File: src/rtl/para_serializer.sv
// para_serializer: unpacks IN_WIDTH host beats into PARA_WIDTH words for para_loader, lane 0 first.
// Lane 0 appears 1 cycle after accept; host_ready only while the one-beat buffer is empty or on its last lane.
module para_serializer #(
  parameter int IN_WIDTH    = 64,
  parameter int PARA_WIDTH  = 16,
  parameter int FM_DEPTH    = 64,
  parameter int CHANNEL_NUM = 128,
  parameter int PARA_NUM    = 6
) (
  input  logic                         clk,
  input  logic                         rstn,
  input  logic                         start,
  input  logic                         host_valid,
  input  logic [IN_WIDTH-1:0]          host_data,
  output logic                         host_ready,
  output logic signed [PARA_WIDTH-1:0] para_out,
  output logic                         data_out_valid,
  output logic                         mode_out,
  output logic                         busy,
  output logic                         load_done
);
  localparam int LANES = IN_WIDTH / PARA_WIDTH;
  localparam int TOTAL = FM_DEPTH + (PARA_NUM - 1) * CHANNEL_NUM;
  localparam int LW    = (LANES > 1) ? $clog2(LANES) : 1;
  localparam int CW    = $clog2(TOTAL + LANES + 1);

  typedef enum logic [1:0] {IDLE, LOAD, DONE} state_t;
  state_t state_q, state_d;

  logic [LANES-1:0][PARA_WIDTH-1:0] buf_dat;
  logic [LW-1:0] lane_cnt, nxt_lane;
  logic [CW-1:0] word_cnt, committed;
  logic          buf_full, last_lane, final_word, accept;
  logic          mode_d, busy_d, done_d;

  // The output valid flag doubles as the buffer occupancy flag.
  assign buf_full   = data_out_valid;
  assign last_lane  = (lane_cnt == LW'(LANES - 1));
  assign nxt_lane   = lane_cnt + LW'(1);
  assign committed  = word_cnt + (buf_full ? (CW'(LANES) - CW'(lane_cnt)) : '0);
  assign final_word = buf_full && (word_cnt == CW'(TOTAL - 1));

  always_ff @(posedge clk or negedge rstn) begin
    if (!rstn) state_q <= IDLE;
    else       state_q <= state_d;
  end

  always_comb begin
    state_d = state_q;
    case (state_q)
      IDLE:    if (start) state_d = LOAD;
      LOAD:    if (final_word) state_d = DONE;
      DONE:    state_d = IDLE;
      default: state_d = IDLE;
    endcase
  end

  always_comb begin
    host_ready = (state_q == LOAD) && (!buf_full || last_lane) && (committed < CW'(TOTAL));
    accept     = host_valid && host_ready;
    mode_d     = (state_d != LOAD);
    busy_d     = (state_d != IDLE);
    done_d     = (state_d == DONE);
  end

  always_ff @(posedge clk or negedge rstn) begin
    if (!rstn) begin
      mode_out  <= 1'b1;
      busy      <= 1'b0;
      load_done <= 1'b0;
    end else begin
      mode_out  <= mode_d;
      busy      <= busy_d;
      load_done <= done_d;
    end
  end

  always_ff @(posedge clk or negedge rstn) begin
    if (!rstn) begin
      buf_dat        <= '0;
      lane_cnt       <= '0;
      word_cnt       <= '0;
      para_out       <= '0;
      data_out_valid <= 1'b0;
    end else if (state_q == IDLE) begin
      if (start) begin
        word_cnt       <= '0;
        lane_cnt       <= '0;
        data_out_valid <= 1'b0;
      end
    end else if (state_q == LOAD) begin
      if (buf_full) word_cnt <= word_cnt + CW'(1);
      // Leftover lanes of the final beat are dropped here.
      if (final_word) begin
        data_out_valid <= 1'b0;
      end else if (accept) begin
        buf_dat        <= host_data;
        para_out       <= host_data[PARA_WIDTH-1:0];
        lane_cnt       <= '0;
        data_out_valid <= 1'b1;
      end else if (buf_full && !last_lane) begin
        lane_cnt <= nxt_lane;
        para_out <= buf_dat[nxt_lane];
      end else begin
        data_out_valid <= 1'b0;
      end
    end
  end
endmodule

File: config.mk
export PLATFORM = asap7
export DESIGN_NAME = para_serializer
export DESIGN_NICKNAME = d
export VERILOG_FILES = /design/src/rtl/para_serializer.sv
export SDC_FILE = /design/constraint.sdc
export NUM_CORES = 1
export LEC_CHECK = 0
export ABC_AREA = 1
export BUFFER_PORTS_ARGS = -buffer_cell BUFx2_ASAP7_75t_R
export CAP_MARGIN = 40
export CORE_ASPECT_RATIO = 0.75
export CORE_MARGIN = 2.5
export CORE_UTILIZATION = 45
export CORNER = TC
export CTS_CLUSTER_DIAMETER = 40
export DETAILED_ROUTE_END_ITERATION = 10
export GPL_TIMING_DRIVEN = 0
export PLACE_DENSITY = 0.67
export SLEW_MARGIN = 40
export SYNTH_ARGS = -nofsm -noshare
export SYNTH_HDL_FRONTEND = slang
export SYNTH_SLANG_ARGS = --single-unit
File: constraint.sdc
# times in ps, capacitances in fF
create_clock -name clk -period 410 [get_ports clk]
set_input_delay 0 -clock clk [delete_from_list [all_inputs] [get_ports clk]]
set_output_delay 0 -clock clk [all_outputs]
set_load 3 [all_outputs]
==> results by group, run 1 <==
Critical path
  • Capturing element type of the critical path: flip-flop
  • Critical Path RT: 474 ps
  • Largest driver fanout on the critical path: 10
  • Cell occurring most often along the worst timing path: NOR2x1
  • Critical Path Max Stage Delay: 70 ps
  • Cells traversed along the worst timing path: BUFx3 > XNOR2x2 > NOR2x1 > OAI21x1 > INVx2 > AOI21x1 > NOR2x1 > AOI21x1 > NAND2x1 > INVx1 > BUFx4f > BUFx4f > NOR2x1 > AO21x1 > BUFx2
  • Worst setup path class: flip-flop to flip-flop
  • Kind of start point of the critical path: flip-flop
  • Highest-delay cell along the critical path: DFFASRHQNx1
  • Signal arrival time at the worst endpoint: approximately 460 ps
  • Buffers plus inverters on the worst setup path: 6
  • CP delay by family, top: buffers and inverters

Timing
  • RSZ-0062 raised after global routing: true
  • Shortest period the worst path allows: roughly 400 ps
  • Final-report max-slew violation count: 0
  • Slew headroom: 0.4546
  • Fin worst setup slack: around 11 ps
  • Number of hold violations in the final report: 0
  • Worst-Margin Slew: 174.5 ps
  • Final setup skew: 4.840 ps
  • Setup violators final: 0
  • Peak Freq: 2504 MHz
  • Ratio of final minimum period to clock period: 0.9739

Final layout
  • Number of non-filler instances in the completed layout: 1057
  • Antenna Diode Count: 0
  • Layout net count: 1041
  • Share of final-layout standard cells stronger than drive strength 1: 0.4237
  • Synthesis-to-layout area growth: 45.63%

Logic synthesis
  • Synth cell types: 29
  • Number of storage elements in the synthesis netlist: 97
  • Seq/Total Area, Yosys: 0.4945
  • Cell Area, Synth: about 74 um^2
  • Post-synthesis instance total: 530
  • Average cell area after synthesis: 0.1403 um^2
  • Synthesis Warnings: 1

Routing
  • Post-route DRC: 0
  • DRT antenna net count: 0
  • Number of DRC violations after detailed-routing iteration 0: 159
  • WL final: 2019 um
  • DR pass1 iterations: 4
  • Via/cell ratio: between 6 and 7
  • Total via count after detailed routing: 6589
  • Routed length per instance: 1.910 um

Die
  • Die Footprint: 320.1 um^2
  • Initial Utilization: 0.4653
  • DIE HEIGHT: 16.13 um
  • Site row count: 40
  • Std-Cell Core Area: 159.8 um^2
  • X dimension of the die: 19.84 um
  • Number of top-level pins: between 80 and 90

Clock tree
  • H-Tree Depth: 3
  • Latest clock arrival within the worst-skew pair: 68 ps
  • Clock buffers created by TritonCTS: 9
  • CTS tree: done
  • CTS clk-pin slew, worst paths: 28 ps
  • Cell at the root of the clock tree: BUFx4
  • Number of buffers between clock root and the deepest sink: 2
  • Count of clock tree sinks: 97

Run
  • Max-capacitance violation count: 0

Place
  • Placement-stage worst setup slack: -19.35 ps
  • Placed Cells: between 700 and 800
  • Number of port buffers: 87
  • Detailed placement HPWL: 1412 um
  • Routability Congestion: about 0.57

Worst hold path
  • Worst hold-check path type: input pin to flip-flop

Power
  • Static Leakage: 75.35 nW
  • Power density over cell area: between 10000 and 15000 mW/mm^2
  • Worst voltage drop across the vdd grid: 5.148 mV

Status
  • Status: finished, final reports clean

Global route
  • Global-route congestion overflow total: 0
  • Global-route wire length before repair: between 2000 and 3000 um
  • Maximum number of pins on one net before global-route repair: 37
  • Vias in the first global route: 5722
  • Aggregate global-route resource usage: 0.07262
==> cells in the mapped netlist, drive strengths merged <==
master | n | share of area
DFFASRHQN | 97 | 0.49
INV | 76 | 0.045
NOR2 | 76 | 0.090
AO21 | 69 | 0.081
NAND2 | 61 | 0.072
AND3 | 35 | 0.041
BUF | 26 | 0.034
OAI21 | 22 | 0.035
OA211 | 17 | 0.027
AOI22 | 11 | 0.022
OR3 | 11 | 0.013
AOI21 | 7 | 0.011
OA22 | 6 | 0.012
AND2 | 5 | 0.0059
OA21 | 3 | 0.0041
AND4 | 1 | 0.0014
AO221 | 1 | 0.0020
AO32 | 1 | 0.0016
NAND3 | 1 | 0.0022
NOR3 | 1 | 0.0022
TIEHI | 1 | 0.00059
XNOR2 | 1 | 0.0022
XOR2 | 1 | 0.0022
==> sequential cells by signal, summed over array words and instances (netlist names) <==
register,count
load_done,1
state_q,1
mode_out,1
buf_dat,64
para_out,16
busy,1
data_out_valid,1
lane_cnt,2
word_cnt,10
==> cell families (layout without fill, tap and decap cells) <==
logic type,count (synthesis),in the layout,share of synthesized area
and+or+nand+nor,191,191,0.2276
other,1,97,0.0005882
xor gates and xnor gates,2,2,0.004314
DFF,97,97,0.4945
buffers and inverters,102,453,0.07863
AOI/OAI and AO/OA,137,137,0.1943
==> routing by layer <==
metal,track usage,vias up,routed length (um),part of all wire
M1,-,2503,-,-
M2,0.1761,3512,773,0.38
M3,0.1322,500,926,0.46
M4,0.02714,74,250,0.12
M5,0.02107,0,69,0.034
M6,0,0,0,0
M7,0,-,0,0
==> layout by cell type, fill, tap and decap left out, types with 9 or more instances in the layout <==
| master | synthesis | final |
|---|---|---|
| AND3x1 | 35 | 35 |
| AO21x1 | 69 | 69 |
| AOI22x1 | 11 | 11 |
| BUFx2 | 15 | 336 |
| BUFx3 | 5 | 9 |
| BUFx4 | 0 | 9 |
| DFFASRHQNx1 | 97 | 97 |
| INVx1 | 74 | 74 |
| NAND2x1 | 61 | 60 |
| NOR2x1 | 75 | 75 |
| OA211x2 | 17 | 17 |
| OAI21x1 | 22 | 22 |
| OR3x1 | 11 | 11 |
| TIEHIx1 | 1 | 97 |
==> worst reg2reg max path: cells and delay by family (launching register included) <==
| family | cells | stage delay [ps] |
|---|---|---|
| flops | 1 | 70 |
| compound gates | 4 | 92 |
| simple gates | 4 | 61 |
| xor+xnor | 1 | 32 |
| buf+inv | 6 | 142 |
==> layout make-up <==
cell class	count	area (um^2)
fillers	821	51.51
multi-input cells	330	31.76
clock buffers	12	1.502
tie cells	97	4.243
inverters	76	3.368
flip-flops and latches	97	36.77
repair buffers	336	25.25
well taps	80	2.333
plain buffers	26	2.799
clock inverters	3	0.2624
==> what timing repair did <==
| item | 4_1_cts | 5_1_grt |
|---|---|---|
| resized for setup | 1 | 15 |
| hold buffers | 164 | 77 |
| pin swaps | 1 | 2 |
| endpoints found under the hold margin | 183 | 55 |
| setup buffers | 2 | 4 |
| setup endpoints to repair | 49 | 40 |
==> final timing paths <==
check,depth (start not counted),slack (ps),to,startpoint
worst max-delay path,15,11,buf_dat[17],lane_cnt[1]
worst min-delay path,6,2,para_out[11],host_data[11]
worst max register to register,15,11,buf_dat[17],lane_cnt[1]
worst min register to register,1,57,word_cnt[4],word_cnt[4]
max in group asynchronous,5,298,buf_dat[47],rstn
min in group asynchronous,4,7,para_out[4],rstn
==> power by group <==
part | internal (mW) | switching, mW | leakage [nW]
Clock | 0.0719 | 0.0954 | 2.23
Combinational | 0.389 | 0.443 | 56.8
Sequential | 0.450 | 0.0742 | 16.3
==> per-stage QoR <==
step	cell area [um^2]	total power, mW	hold slack [ps]	TNS [ps]	utilization
2_1_floorplan	78.56	1.120	-26.67	0	-
3_3_place_gp	87.23	1.242	24.62	-99.79	0.5459
3_5_place_dp	87.92	1.250	12.09	-244.8	0.5502
4_1_cts	101.9	1.489	-33.35	0	0.6376
5_1_grt	108.3	1.579	-0.06109	-32.99	0.6776
6_report	108.3	1.523	2.228	0	0.6776
Power figures use the tool's default switching activity.
==> run 2: changes to the inputs <==
--- a/config.mk
+++ b/config.mk
@@ -8,14 +8,16 @@
 export ABC_AREA = 1
 export BUFFER_PORTS_ARGS = -buffer_cell BUFx2_ASAP7_75t_R
 export CAP_MARGIN = 40
+export CELL_PAD_IN_SITES_DETAIL_PLACEMENT = 0
+export CELL_PAD_IN_SITES_GLOBAL_PLACEMENT = 2
 export CORE_ASPECT_RATIO = 0.75
 export CORE_MARGIN = 2.5
-export CORE_UTILIZATION = 45
+export CORE_UTILIZATION = 38
 export CORNER = TC
-export CTS_CLUSTER_DIAMETER = 40
+export CTS_CLUSTER_DIAMETER = 25
 export DETAILED_ROUTE_END_ITERATION = 10
 export GPL_TIMING_DRIVEN = 0
-export PLACE_DENSITY = 0.67
+export PLACE_DENSITY = 0.81
 export SLEW_MARGIN = 40
 export SYNTH_ARGS = -nofsm -noshare
 export SYNTH_HDL_FRONTEND = slang
==> results by group, run 2 (synthesis gave the netlist of run 1 again) <==
Final layout
  • Total non-filler cell area in the finished layout: 109.4 um^2 (+0.98%)
  • Synthesis-to-layout area growth: 47.06%
  • Share of final-layout standard cells stronger than drive strength 1: 0.4249 (+0.001177)
  • Flip-flop count of the largest register after layout: 64 (unchanged)
  • Number of non-filler instances in the completed layout: 1067 (+0.95%)
  • Layout net count: 1042 (+0.096%)
  • Antenna Diode Count: 0 (unchanged)
  • Largest registers: buf_dat: 64 flops, para_out: 16 flops, word_cnt: 10 flops
  • Fill cells: 1073 (+31%)
  • Most common cell after layout, fill and taps aside: BUFx2
  • Register with the most flip-flops: buf_dat
  • Top library cells by usage in the layout, fill and taps aside: 333 x BUFx2, 97 x DFFASRHQNx1, 97 x TIEHIx1

Power
  • Register share of total power: 0.340 (-0.004)
  • Clk pwr share: 0.107 (-0.003)
  • Switching power: 0.6187 mW (+1.0%)
  • Internal power consumption: 0.9223 mW (+1.3%)
  • Power density over cell area: 14090 mW/mm^2 (+0.19%)
  • Worst voltage drop across the vdd grid: 4.923 mV (-4.4%)
  • Combinational power share: 0.553 (+0.007)
  • Switching share of power: 0.4015 (-0.0006314)
  • Static Leakage: 76.77 nW (+1.9%)
  • Total Power Consumption: 1.541 mW (+1.2%)

Worst hold path
  • Startpoint of the lowest-slack hold path: host_valid
  • Worst hold-check path type: input pin to flip-flop
  • Endpoint of the worst hold-timing path: para_out[1]
  • Number of stages on the worst hold path: 5 (-1)

Clock tree
  • CTS tree: done
  • Number of buffers between clock root and the deepest sink: 2 (unchanged)
  • CTS clk-pin slew, worst paths: 32 ps (+4 ps)
  • Clock buffers created by TritonCTS: 9 (unchanged)
  • Count of clock tree sinks: 97 (unchanged)
  • Latest clock arrival within the worst-skew pair: 68 ps (about the same)
  • H-Tree Depth: 3 (unchanged)
  • Cell at the root of the clock tree: BUFx4

Critical path
  • Worst setup path class: flip-flop to flip-flop
  • Signal arrival time at the worst endpoint: 451 ps (-12 ps)
  • Critical Path Max Stage Delay: 64 ps (-6 ps)
  • Flop2flop setup slack: 10 ps (about the same)
  • Kind of start point of the critical path: flip-flop
  • Largest driver fanout on the critical path: 10 (unchanged)
  • Critical Path RT: 462 ps (-12 ps)
  • Capturing element type of the critical path: flip-flop
  • Worst r2r path cells: 16 (+1)
  • Highest-delay cell along the critical path: DFFASRHQNx1
  • Cells traversed along the worst timing path: BUFx6f > BUFx6f > AOI21x1 > NOR2x1 > OAI21x1 > INVx2 > NAND2x1 > NAND2x1 > AOI21x1 > NAND2x1 > INVx1 > BUFx6f > BUFx4f > NOR2x1 > AO21x1 > BUFx2
  • Reg-to-reg endpoint: buf_dat[23]
  • Startpoint of the lowest-slack register-to-register path: lane_cnt[0]

Die
  • Die Footprint: 362.0 um^2 (+13%)
  • Std-Cell Core Area: 191.2 um^2 (+20%)
  • DIE HEIGHT: 17.11 um (+6.1%)
  • X dimension of the die: 21.15 um (+6.6%)
  • Number of top-level pins: 89 (unchanged)
  • Site row count: 44 (+10%)
  • Initial Utilization: 0.3890 (-0.07637)

Place
  • Post-DP Area: 88.15 um^2 (+0.27%)
  • Routability Congestion: 0.5758 (+0.82%)
  • Detailed placement HPWL: 1479 um (+4.8%)
  • Number of port buffers: 87 (unchanged)
  • Placed Cells: 803 (+1.0%)

Timing
  • Ratio of final minimum period to clock period: 0.9751 (+0.001221)
  • Slew headroom: 0.6152 (+0.1606)
  • Worst-Margin Slew: 123.1 ps (-51.40 ps)
  • Tightest hold margin: 2.920 ps (+0.6919 ps)
  • Final-report max-slew violation count: 0 (unchanged)
  • Setup violators final: 0 (unchanged)
  • Number of hold violations in the final report: 0 (unchanged)
  • RSZ-0062 raised after global routing: true
  • Final setup skew: 5.384 ps (+0.5436 ps)
  • Peak Freq: 2501 MHz (-0.13%)
  • Shortest period the worst path allows: 399.8 ps (+0.5006 ps)
  • Accumulated negative setup slack: 0 ps (unchanged)

Routing
  • Via/cell ratio: 6.084 (-2.4%)
  • DR pass1 iterations: 4 (unchanged)
  • DRT antenna net count: 0 (unchanged)
  • WL final: 2050 um (+1.5%)
  • Routed length per instance: 1.921 um (+0.58%)
  • Total via count after detailed routing: 6492 (-1.5%)
  • Post-route DRC: 0 (unchanged)
  • Number of DRC violations after detailed-routing iteration 0: 187 (+18%)

Run
  • Max-capacitance violation count: 0 (unchanged)

Status
  • Status: finished, final reports clean

Global route
  • Global-route wire length before repair: 3046 um (+2.2%)
  • Aggregate global-route resource usage: 0.06474 (-0.007878)
  • Vias in the first global route: 5662 (-1.0%)
  • Global-route congestion overflow total: 0 (unchanged)
  • Maximum number of pins on one net before global-route repair: 39 (+5.4%)
==> run 2: per-layer routing <==
metal	share of wire	wire [um]	vias to the layer above	GRT usage
M7	0	0	-	0
M6	0	0	0	0
M5	0.039	79	2	0.01628
M4	0.10	212	71	0.02463
M3	0.43	885	363	0.1123
M2	0.43	873	3550	0.1642
M1	-	-	2506	-
==> run 2: cell type report <==
cell class | count | area, um^2 | share of cell area
Tie cell | 97 | 4.243 | 0.03880
Inverter | 76 | 3.368 | 0.03080
Sequential cell | 97 | 36.77 | 0.3363
Multi-Input combinational cell | 330 | 31.76 | 0.2904
Timing Repair Buffer | 337 | 25.65 | 0.2345
Clock buffer | 11 | 1.327 | 0.01213
Buffer | 26 | 3.237 | 0.02960
Clock inverter | 5 | 0.4374 | 0.004000
Tap cell | 88 | 2.566 | 0.02347
==> run 2: power by group through the flow <==
stage | combinational, mW | clock (mW) | sequential [mW]
2_1_floorplan | 0.601 | 0 | 0.519
3_5_place_dp | 0.724 | 0 | 0.531
5_1_grt | 0.894 | 0.178 | 0.531
4_1_cts | 0.808 | 0.169 | 0.523
6_report | 0.852 | 0.166 | 0.523
3_3_place_gp | 0.719 | 0 | 0.531
==> run 2: through the flow <==
step,worst slack [ps],util
4_1_cts,4.531,0.5345
6_report,10.19,0.5720
3_3_place_gp,-14.66,0.4575
2_1_floorplan,25.47,-
3_5_place_dp,-19.86,0.4611
5_1_grt,-3.625,0.5720
==> run 2: worst max path at each step <==
stage	start	cells after the start	to
finish	lane_cnt[0]	16	buf_dat[23]
global route	lane_cnt[0]	14	buf_dat[41]
CTS	lane_cnt[1]	15	buf_dat[62]
detailed placement	lane_cnt[1]	15	para_out[15]
global placement	lane_cnt[1]	15	para_out[9]
floorplan	lane_cnt[1]	15	para_out[15]
==> run 2: critical path, delay by kind of cell (launching register included) <==
kind	cells	cell delay, ps
flip-flops	1	64
AND/OR/NAND/NOR	5	81
AO/OA/AOI/OAI	4	74
buffers and inverters	7	155
==> run 2: what timing repair did <==
action / 4_1_cts / 5_1_grt
gates resized for setup: 1 / 22
endpoints found under the hold margin: 183 / 67
hold buffers: 165 / 73
setup buffers: 2 / 6
endpoints found under the setup margin: 51 / 39
pin swaps: 1 / 3
==> run 3: changes to the inputs <==
==> constraint.sdc (replaced) <==
# times in ps, capacitances in fF
create_clock -name clk -period 410 [get_ports clk]
set_input_delay 82 -clock clk [delete_from_list [all_inputs] [get_ports clk]]
set_output_delay 82 -clock clk [all_outputs]
set_load 3 [all_outputs]
==> results by group, run 3 (synthesis gave the netlist of run 1 again) <==
Status
  • Status: complete, but fails checks
  • Violations in the final reports: setup timing

Routing
  • Total via count after detailed routing: 5469 (-16%)
  • Number of DRC violations after detailed-routing iteration 0: 157 (-16%)
  • DRT antenna net count: 0 (unchanged)
  • WL final: 1907 um (-7.0%)
  • Post-route DRC: 0 (unchanged)
  • Routed length per instance: 2.292 um (+19%)
  • DR pass1 iterations: 3 (-1)
  • Via/cell ratio: 6.573 (+8.0%)

Final layout
  • Flip-flop count of the largest register after layout: 64 (unchanged)
  • Total non-filler cell area in the finished layout: 93.22 um^2 (-15%)
  • Top library cells by usage in the layout, fill and taps aside: 97 x DFFASRHQNx1, 97 x TIEHIx1, 91 x BUFx2
  • Synthesis-to-layout area growth: 25.37%
  • Layout net count: 807 (-23%)
  • Share of final-layout standard cells stronger than drive strength 1: 0.2460 (-0.1790)
  • Final core utilization: 0.4876 (-0.08435)
  • Register with the most flip-flops: buf_dat
  • Largest registers: buf_dat: 64 flops, para_out: 16 flops, word_cnt: 10 flops
  • Fill cells: 1101 (+2.6%)
  • Antenna Diode Count: 0 (unchanged)

Timing
  • RSZ-0062 raised after global routing: true
  • Accumulated negative setup slack: -145.2 ps (-145.2 ps)
  • Peak Freq: 2346 MHz (-6.2%)
  • Final-report max-slew violation count: 0 (unchanged)
  • Setup violators final: 18 (+18)
  • Slew headroom: 0.6162 (+0.0009820)
  • Final setup skew: 5.900 ps (+0.5164 ps)
  • Ratio of final minimum period to clock period: 1.040 (+0.06474)
  • Shortest period the worst path allows: 426.3 ps (+26.54 ps)
  • Worst-Margin Slew: 122.8 ps (-0.3144 ps)
  • Number of hold violations in the final report: 0 (unchanged)
  • Fin worst setup slack: -16.35 ps (-26.54 ps)

Clock tree
  • CTS clk-pin slew, worst paths: 32 ps (about the same)
  • CTS tree: done
  • Latest clock arrival within the worst-skew pair: 68 ps (about the same)
  • Clock buffers created by TritonCTS: 9 (unchanged)
  • Count of clock tree sinks: 97 (unchanged)
  • H-Tree Depth: 3 (unchanged)
  • Cell at the root of the clock tree: BUFx4
  • Number of buffers between clock root and the deepest sink: 2 (unchanged)

Die
  • Number of top-level pins: 89 (unchanged)
  • Die Footprint: 362.0 um^2 (unchanged)
  • DIE HEIGHT: 17.11 um (unchanged)
  • Site row count: 44 (unchanged)
  • Std-Cell Core Area: 191.2 um^2 (unchanged)
  • Initial Utilization: 0.3890 (unchanged)
  • X dimension of the die: 21.15 um (unchanged)

Power
  • Worst voltage drop across the vdd grid: 4.998 mV (+1.5%)
  • Static Leakage: 62.08 nW (-19%)
  • Power density over cell area: 16040 mW/mm^2 (+14%)

Global route
  • Maximum number of pins on one net before global-route repair: 39 (unchanged)
  • Global-route congestion overflow total: 0 (unchanged)
  • Aggregate global-route resource usage: 0.06214 (-0.002603)
  • Global-route wire length before repair: 2850 um (-6.4%)
  • Vias in the first global route: 4964 (-12%)

Critical path
  • Worst r2r path cells: 17 (+1)
  • Kind of start point of the critical path: flip-flop
  • Flop2flop setup slack: -12 ps (-22 ps)
  • Capturing element type of the critical path: primary output
  • Setup crit end: host_ready
  • Signal arrival time at the worst endpoint: 344 ps (-107 ps)
  • Reg-to-reg endpoint: para_out[15]
  • Worst setup path class: flip-flop to primary output
  • Largest driver fanout on the critical path: 5 (-5)
  • Startpoint of the lowest-slack register-to-register path: lane_cnt[0]
  • Launching element of the worst setup path: lane_cnt[0]
  • Critical Path RT: 328 ps (-134 ps)

Place
  • Routability Congestion: 0.5758 (unchanged)
  • Post-DP Area: 88.15 um^2 (unchanged)
  • Detailed placement HPWL: 1479 um (unchanged)
  • Number of port buffers: 87 (unchanged)

Worst hold path
  • Worst hold-check path type: input pin to asynchronous set/reset pin

Run
  • Max-capacitance violation count: 0 (unchanged)
==> run 3: where the power goes <==
group	switching, mW	internal, mW
logic	0.434	0.372
clock network	0.0995	0.0664
registers	0.0732	0.450
==> run 3: per-layer routing <==
layer | track usage | vias to the layer above | routed length [um]
M4 | 0.03263 | 71 | 232
M2 | 0.1557 | 3047 | 826
M6 | 0 | 0 | 0
M7 | 0 | - | 0
M1 | - | 2036 | -
M3 | 0.09931 | 315 | 763
M5 | 0.01997 | 0 | 84
==> run 3: cell type report <==
class | instances | area (um^2) | area share
buffer | 25 | 3.762 | 0.04035
clock inverter | 5 | 0.4374 | 0.004692
sequential | 97 | 36.77 | 0.3944
tap | 88 | 2.566 | 0.02753
multi-input combinational | 330 | 31.81 | 0.3413
tie | 97 | 4.243 | 0.04551
clock buffer | 11 | 1.327 | 0.01423
timing repair buffer | 103 | 8.908 | 0.09556
inverter | 76 | 3.397 | 0.03644
==> run 3: critical path, stage by stage (launching register included) <==
cell	delay (ps)
DFFASRHQNx1	66
BUFx6f	26
XNOR2x2	33
NOR2x1	12
OAI21x1	29
INVx2	16
NAND2x1	17
NAND2x1	12
AOI21x1	23
BUFx6f	23
BUFx6f	16
==> run 3: stage by stage <==
step	hold WS [ps]	cells	worst slack [ps]	power, mW
floorplan	55.33	626	25.47	1.120
global placement	57.36	801	-14.66	1.251
detailed placement	59.08	803	-19.86	1.256
CTS	18.94	822	-20.96	1.436
global route	12.57	832	-32.46	1.554
finish	18.56	832	-16.35	1.496
==> run 3: worst min path at each step <==
| stage | slack [ps] | end |
|---|---|---|
| 2_1_floorplan | 55 | mode_out |
| 3_3_place_gp | 57 | word_cnt[4] |
| 3_5_place_dp | 59 | word_cnt[4] |
| 4_1_cts | 19 | buf_dat[21] |
| 5_1_grt | 13 | buf_dat[26] |
| 6_report | 19 | buf_dat[26] |
==> run 3: repair_timing <==
action / 4_1_cts / 5_1_grt
gates resized for setup: 17 / 36
pin swaps: 2 / 3
gates cloned: 0 / 2
setup buffers: 3 / 9
hold buffers: 0 / 0
setup endpoints to repair: 51 / 58
